### src/rtl/iq_fir_scheduler_if.sv
// I/Q sample and filtered-output bundle for iq_fir_scheduler.
// master drives run enable and samples; slave returns the filtered pair and status.
`timescale 1ns/1ps
interface iq_fir_scheduler_if #(
    parameter int DATA_WIDTH = 16
);
    logic                         start;
    logic signed [DATA_WIDTH-1:0] sample_i;
    logic signed [DATA_WIDTH-1:0] sample_q;
    logic signed [DATA_WIDTH-1:0] out_i;
    logic signed [DATA_WIDTH-1:0] out_q;
    logic                         out_valid;
    logic                         busy;
    logic                         overrun;

    modport master (
        output start, sample_i, sample_q,
        input  out_i, out_q, out_valid, busy, overrun
    );

    modport slave (
        input  start, sample_i, sample_q,
        output out_i, out_q, out_valid, busy, overrun
    );
endinterface

### src/rtl/iq_fir_scheduler.sv
// Shared-MAC 16-tap Hamming low-pass for I then Q, one pair per decimated tick.
// Define FIR_SYMMETRIC_EN to fold symmetric taps with a pre-add (half the MAC cycles).
`timescale 1ns/1ps
module iq_fir_scheduler #(
    parameter int TAPS         = 16,
    parameter int DATA_WIDTH   = 16,
    parameter int SYS_CLK_FREQ = 6400_000,
    parameter int SAMPLE_RATE  = 800
) (
    input  logic              clk,
    input  logic              rst,
    iq_fir_scheduler_if.slave bus
);
    localparam int SAMPLE_DIV = SYS_CLK_FREQ / SAMPLE_RATE;
    localparam int KW         = $clog2(TAPS);
    localparam int AW         = 2 * DATA_WIDTH + 2;
`ifdef FIR_SYMMETRIC_EN
    localparam int MAC_STEPS  = TAPS / 2;
    localparam int OPW        = DATA_WIDTH + 1;
`else
    localparam int MAC_STEPS  = TAPS;
    localparam int OPW        = DATA_WIDTH;
`endif
    localparam int PW         = OPW + DATA_WIDTH;
    localparam logic [KW-1:0] K_LAST = KW'(MAC_STEPS - 1);

    typedef enum logic [2:0] {IDLE, MAC_I, STORE_I, MAC_Q, STORE_Q} state_t;

    state_t                       state_reg;
    logic [31:0]                  cnt_reg;
    logic [KW-1:0]                k_reg;
    logic signed [AW-1:0]         acc_reg;
    logic signed [AW-1:0]         acc_next;
    logic signed [DATA_WIDTH-1:0] dl_i_reg  [TAPS];
    logic signed [DATA_WIDTH-1:0] dl_q_reg  [TAPS];
    logic signed [DATA_WIDTH-1:0] dl_i_next [TAPS];
    logic signed [DATA_WIDTH-1:0] dl_q_next [TAPS];
    logic signed [DATA_WIDTH-1:0] out_i_reg;
    logic signed [DATA_WIDTH-1:0] out_q_reg;
    logic                         out_valid_reg;
    logic                         busy_reg;
    logic                         overrun_reg;
    logic                         tick;
    logic                         shift_en;
    logic signed [OPW-1:0]        op_sel;
    logic signed [DATA_WIDTH-1:0] coef_sel;
    logic signed [PW-1:0]         prod;

    // Hamming low-pass, mirrored about the centre of the 16-tap window
    function automatic logic signed [DATA_WIDTH-1:0] coef(input logic [KW-1:0] k);
        case (int'(k))
            0, 15:   coef = DATA_WIDTH'(173);
            1, 14:   coef = DATA_WIDTH'(288);
            2, 13:   coef = DATA_WIDTH'(548);
            3, 12:   coef = DATA_WIDTH'(1001);
            4, 11:   coef = DATA_WIDTH'(1691);
            5, 10:   coef = DATA_WIDTH'(2633);
            6, 9:    coef = DATA_WIDTH'(3787);
            7, 8:    coef = DATA_WIDTH'(5053);
            default: coef = '0;
        endcase
    endfunction

    assign tick     = bus.start && (cnt_reg == 32'(SAMPLE_DIV - 1));
    assign shift_en = tick && (state_reg == IDLE);

    always_ff @(posedge clk or negedge rst) begin
        if (!rst)
            cnt_reg <= '0;
        else if (!bus.start || tick)
            cnt_reg <= '0;
        else
            cnt_reg <= cnt_reg + 32'd1;
    end

    for (genvar gi = 0; gi < TAPS; gi++) begin : g_dl
        if (gi == 0) begin : g_head
            assign dl_i_next[gi] = bus.sample_i;
            assign dl_q_next[gi] = bus.sample_q;
        end else begin : g_tail
            assign dl_i_next[gi] = dl_i_reg[gi-1];
            assign dl_q_next[gi] = dl_q_reg[gi-1];
        end
    end

    // Ticks that land mid-computation leave the delay lines alone
    always_ff @(posedge clk or negedge rst) begin
        if (!rst) begin
            dl_i_reg <= '{default: '0};
            dl_q_reg <= '{default: '0};
        end else if (shift_en) begin
            dl_i_reg <= dl_i_next;
            dl_q_reg <= dl_q_next;
        end
    end

`ifdef FIR_SYMMETRIC_EN
    logic [KW-1:0] k_mirror;
    assign k_mirror = KW'(TAPS - 1) - k_reg;

    always_comb begin
        op_sel = '0;
        if (state_reg == MAC_Q)
            op_sel = {dl_q_reg[k_reg][DATA_WIDTH-1], dl_q_reg[k_reg]}
                   + {dl_q_reg[k_mirror][DATA_WIDTH-1], dl_q_reg[k_mirror]};
        else
            op_sel = {dl_i_reg[k_reg][DATA_WIDTH-1], dl_i_reg[k_reg]}
                   + {dl_i_reg[k_mirror][DATA_WIDTH-1], dl_i_reg[k_mirror]};
    end
`else
    always_comb begin
        op_sel = '0;
        if (state_reg == MAC_Q)
            op_sel = dl_q_reg[k_reg];
        else
            op_sel = dl_i_reg[k_reg];
    end
`endif

    assign coef_sel = coef(k_reg);
    assign prod     = PW'(op_sel) * PW'(coef_sel);
    assign acc_next = acc_reg + AW'(prod);

    always_ff @(posedge clk or negedge rst) begin
        if (!rst) begin
            state_reg     <= IDLE;
            k_reg         <= '0;
            acc_reg       <= '0;
            out_i_reg     <= '0;
            out_q_reg     <= '0;
            out_valid_reg <= 1'b0;
            busy_reg      <= 1'b0;
            overrun_reg   <= 1'b0;
        end else begin
            out_valid_reg <= 1'b0;
            if (tick && state_reg != IDLE)
                overrun_reg <= 1'b1;
            case (state_reg)
                IDLE: begin
                    if (tick) begin
                        acc_reg   <= '0;
                        k_reg     <= '0;
                        busy_reg  <= 1'b1;
                        state_reg <= MAC_I;
                    end
                end
                MAC_I: begin
                    acc_reg <= acc_next;
                    k_reg   <= k_reg + KW'(1);
                    if (k_reg == K_LAST)
                        state_reg <= STORE_I;
                end
                STORE_I: begin
                    out_i_reg <= acc_reg[2*DATA_WIDTH:DATA_WIDTH+1];
                    acc_reg   <= '0;
                    k_reg     <= '0;
                    state_reg <= MAC_Q;
                end
                MAC_Q: begin
                    acc_reg <= acc_next;
                    k_reg   <= k_reg + KW'(1);
                    if (k_reg == K_LAST)
                        state_reg <= STORE_Q;
                end
                STORE_Q: begin
                    out_q_reg     <= acc_reg[2*DATA_WIDTH:DATA_WIDTH+1];
                    out_valid_reg <= 1'b1;
                    busy_reg      <= 1'b0;
                    state_reg     <= IDLE;
                end
                default: state_reg <= IDLE;
            endcase
        end
    end

    assign bus.out_i     = out_i_reg;
    assign bus.out_q     = out_q_reg;
    assign bus.out_valid = out_valid_reg;
    assign bus.busy      = busy_reg;
    assign bus.overrun   = overrun_reg;
endmodule

### src/flat_wrapper.sv
// flat-port wrapper written by rule: the top's interface ports become plain ports
module iq_fir_scheduler_flat 
#(
    parameter int TAPS         = 16,
    parameter int DATA_WIDTH   = 16,
    parameter int SYS_CLK_FREQ = 6400_000,
    parameter int SAMPLE_RATE  = 800
)
  (clk, rst, bus_start, bus_sample_i, bus_sample_q, bus_out_i, bus_out_q, bus_out_valid, bus_busy, bus_overrun);
  iq_fir_scheduler_if #(.DATA_WIDTH(DATA_WIDTH)) bus_i ();
  input  logic clk;
  input  logic rst;
  input wire logic [$bits(bus_i.start)-1:0] bus_start;
  input wire logic [$bits(bus_i.sample_i)-1:0] bus_sample_i;
  input wire logic [$bits(bus_i.sample_q)-1:0] bus_sample_q;
  output wire logic [$bits(bus_i.out_i)-1:0] bus_out_i;
  output wire logic [$bits(bus_i.out_q)-1:0] bus_out_q;
  output wire logic [$bits(bus_i.out_valid)-1:0] bus_out_valid;
  output wire logic [$bits(bus_i.busy)-1:0] bus_busy;
  output wire logic [$bits(bus_i.overrun)-1:0] bus_overrun;
  assign bus_i.start = bus_start;
  assign bus_i.sample_i = bus_sample_i;
  assign bus_i.sample_q = bus_sample_q;
  assign bus_out_i = bus_i.out_i;
  assign bus_out_q = bus_i.out_q;
  assign bus_out_valid = bus_i.out_valid;
  assign bus_busy = bus_i.busy;
  assign bus_overrun = bus_i.overrun;
  iq_fir_scheduler #(.TAPS(TAPS), .DATA_WIDTH(DATA_WIDTH), .SYS_CLK_FREQ(SYS_CLK_FREQ), .SAMPLE_RATE(SAMPLE_RATE)) u_core (.clk(clk), .rst(rst), .bus(bus_i));
endmodule
### config.mk
export PLATFORM = asap7
export DESIGN_NAME = iq_fir_scheduler_flat
export DESIGN_NICKNAME = d
export VERILOG_FILES = /design/src/rtl/iq_fir_scheduler_if.sv /design/src/rtl/iq_fir_scheduler.sv /design/src/flat_wrapper.sv
export SDC_FILE = /design/constraint.sdc
export NUM_CORES = 2
export LEC_CHECK = 0
export BUFFER_PORTS_ARGS = -buffer_cell BUFx2_ASAP7_75t_R
export CAP_MARGIN = 20
export CORE_ASPECT_RATIO = 0.5
export CORE_UTILIZATION = 40
export CORNER = WC
export CTS_CLUSTER_DIAMETER = 50
export DETAILED_ROUTE_END_ITERATION = 7
export PLACE_DENSITY = 0.57
export SYNTH_ARGS = -nofsm -noshare
export SYNTH_HDL_FRONTEND = slang
export SYNTH_SLANG_ARGS = --single-unit
### constraint.sdc
# times in ps, capacitances in fF
create_clock -name clk -period 1875 [get_ports clk]
set_input_delay 93.75 -clock clk [delete_from_list [all_inputs] [get_ports clk]]
set_output_delay 93.75 -clock clk [all_outputs]
set_load 1 [all_outputs]
==> flow_summary.ini <==
[outcome]
status = completed

[timing]
slew_headroom = 0.00669
whs_ps = 21.0
tightest_slew_ps = 318
min_period_over_period = 0.969
clock_skew_ps = 17.1
setup_viol = 0
fmax_mhz = 550
period_minus_slack_ps = 1818
maxSlewViolCount = 0
hold_viol_final = 0

[placed_design]
dp_hpwl_um = 9320
io_buffers = 69
gp_congestion = 0.592

[grt]
grt_max_degree = 86
grt_pass1_vias = 35022
grt_pass1_wl_um = 20500
grtUsageTotal = 0.0993
grt_overflow_total = 0

[synth]
ys_ff_latch = 619
synth_warnings = 1
ys_seq_area_frac = 0.406
synth.distinct_cells = 41
netlist_instances = 4086
dominantRegCellSynth = DFFASRHQNx1
postSynthAreaPerCell_um2 = 0.142
synth_async_sr_flop_share = 1.00
syn_area_um2 = 578

[clock_network]
cts_tree = done
cts_root_buf = BUFx16f
htree_levels = 2
clkSlewWorstSetupHoldPaths_ps = 24
clock-sinks = 619
clock_path_buffers = 3
cts_buffers = 35
clk_latency_ps = 125

[setup_path]
reg2reg_slack_ps = 57
end_kind = register
cp.arrival_ps = 1895
max_stage_delay_ps = 120
crit_buf_inv = 5
crit_family = adder cells
slowest_stage = FAx1
startpoint_type = register
criticalPathCategory = reg2reg
path_common_cell = FAx1
cp_max_fo = 75
worst_ep_required_time_ps = 1952

[routing]
routed_wl_um = 13500
vias = 39593
first_pass_iters = 4
antenna_left = 0
drc = 0
m3_length_um = 6590
avgRoutedWirePerCell_um = 2.70
viasPerCell = 7.94
highest_layer = M5
dr.first_iter.drc_count = 1082
wl_m2_um = 5490
wl_m4_um = 1220

[power]
p_per_area_nw_per_um2 = 844
irDropWorstVdd_mv = 0.871
leakagePower_nw = 8040

[finish]
antenna_cells = 0
area_growth_pct = 9.01
finalNetCount = 4878
finish.utilization = 0.439
nFillCells = 7161
layout-drive-gt1-share = 0.287

[floorplan]
core_area_um2 = 1440
io_pins = 70
dieArea_um2 = 1610
die_w_um = 55.8
start_util = 0.403
die_y_um = 28.9
placementRows = 99

[flow_run]
drv_cap = 0

[worst_hold_path]
hp-class = in2async
==> cells by family after synthesis <==
family                     count (synthesis)  synth area share
buffers and inverters                    736            0.0713
adders and majority gates                216            0.0717
xor gates and xnor gates                 161            0.0447
DFF                                      619             0.406
and+or+nand+nor                         1265             0.194
AOI/OAI and AO/OA                       1088             0.212
other                                      1         0.0000756
==> synth_stat cells, types with 79 or more instances <==
cell type	count	area [µm²]
NAND2x1	598	52.3
BUFx2	307	22.4
XNOR2x2	81	13.0
OA211x2	161	18.8
FAx1	180	36.7
AO21x1	107	9.36
INVx1	427	18.7
OR2x2	79	6.91
DFFASRHQNx1	619	235
AND2x2	136	11.9
OA21x2	416	42.5
XOR2x2	79	12.7
AND3x1	275	24.1
AOI21x1	210	24.5
==> worst paths after layout <==
path	endpoint	startpoint	cells past startpoint
max	u_core.acc_reg[27]	u_core.k_reg[0]	27
min	u_core.acc_reg[28]	rst	2
max reg2reg	u_core.acc_reg[27]	u_core.k_reg[0]	27
min reg2reg	u_core.dl_i_reg[0]	u_core.dl_i_reg[0]	1
max in group asynchronous	u_core.dl_q_next[175]	rst	5
min in group clk	u_core.dl_i_next[226]	bus_sample_i[2]	3
==> timing repair <==
action                                 CTS  global route
hold buffers                            34             0
resized for setup                        0             5
setup buffers                            0            10
endpoints found under the hold margin   87             0
setup endpoints to repair                0            11
==> worst register-to-register path, stage delays in order, from the launching register on <==
cell	delay, ps
DFFASRHQNx1	107
BUFx6f	53
OA211x2	193
OA21x2	40
AO21x1	33
OR4x1	67
AO21x1	38
OA211x2	90
NAND2x2	51
FAx1	114
FAx1	111
INVx1	29
FAx1	104
XOR2x2	74
FAx1	62
INVx1	27
FAx1	120
MAJx2	75
MAJx2	47
MAJx2	42
INVx1	13
AND3x1	36
INVx1	15
OA211x2	58
OA21x2	53
OAI21x1	38
XNOR2x2	62
OAI22x1	20
==> power by group <==
group / internal, W / switching (W) / total (W)
logic: 0.00000217 / 0.0000140 / 0.0000221
clock network: 0.000161 / 0.000116 / 0.000278
registers: 0.000230 / 0.000000148 / 0.000232
total: 0.000393 / 0.000131 / 0.000532
==> stage by stage <==
stage	total power, W	worst slack (ps)	TNS [ps]	instances	area (µm²)
CTS	0.000535	38.9	0	4977	630
floorplan	0.000251	0.444	0	4704	606
detailed placement	0.000258	46.5	0	4881	608
global placement	0.000258	58.0	0	4881	608
global route	0.000546	-1.54	-1.54	4987	631
finish	0.000532	57.4	0	4987	631
==> placed cells by master (no fill, tap or decap), types with 8 or more instances in the layout <==
cell,synthesis,routed
OAI21x1,55,55
OA222x2,39,39
AND2x2,136,136
XOR2x2,79,79
OR4x1,31,31
OR3x1,44,44
FAx1,180,180
AND3x1,275,275
BUFx2,307,162
OR5x1,9,9
AOI21x1,210,210
AND4x1,13,13
OAI22x1,43,43
BUFx3,2,26
OR2x2,79,79
NAND2x1,598,596
AOI22x1,9,9
BUFx6f,0,17
DFFASRHQNx1,619,619
TIEHIx1,1,619
XNOR2x2,81,81
AO21x1,107,107
INVx1,427,424
BUFx24,0,30
AO22x1,14,14
AO32x1,9,9
AO221x1,8,8
BUFx5,0,23
NOR2x1,60,60
OA21x2,416,416
OA211x2,161,161
MAJx2,36,36
==> cell type report <==
| type | instances | area (µm²) | area share |
|---|---|---|---|
| repair buffers | 231 | 19.8 | 0.0314 |
| inverters | 427 | 18.8 | 0.0298 |
| tie cells | 619 | 27.1 | 0.0429 |
| clock inverters | 16 | 2.29 | 0.00363 |
| clock buffers | 46 | 16.7 | 0.0264 |
| multi-input cells | 2730 | 303 | 0.480 |
| well taps | 299 | 8.72 | 0.0138 |
| flip-flops and latches | 619 | 235 | 0.372 |
==> per-layer routing <==
layer  vias up  global-route usage
M1       13719                   -
M2       23577               0.259
M3        2132               0.198
M4         165              0.0205
M5           0             0.00952
M6           0                   0
M7           -                   0
Power figures use the tool's default switching activity.
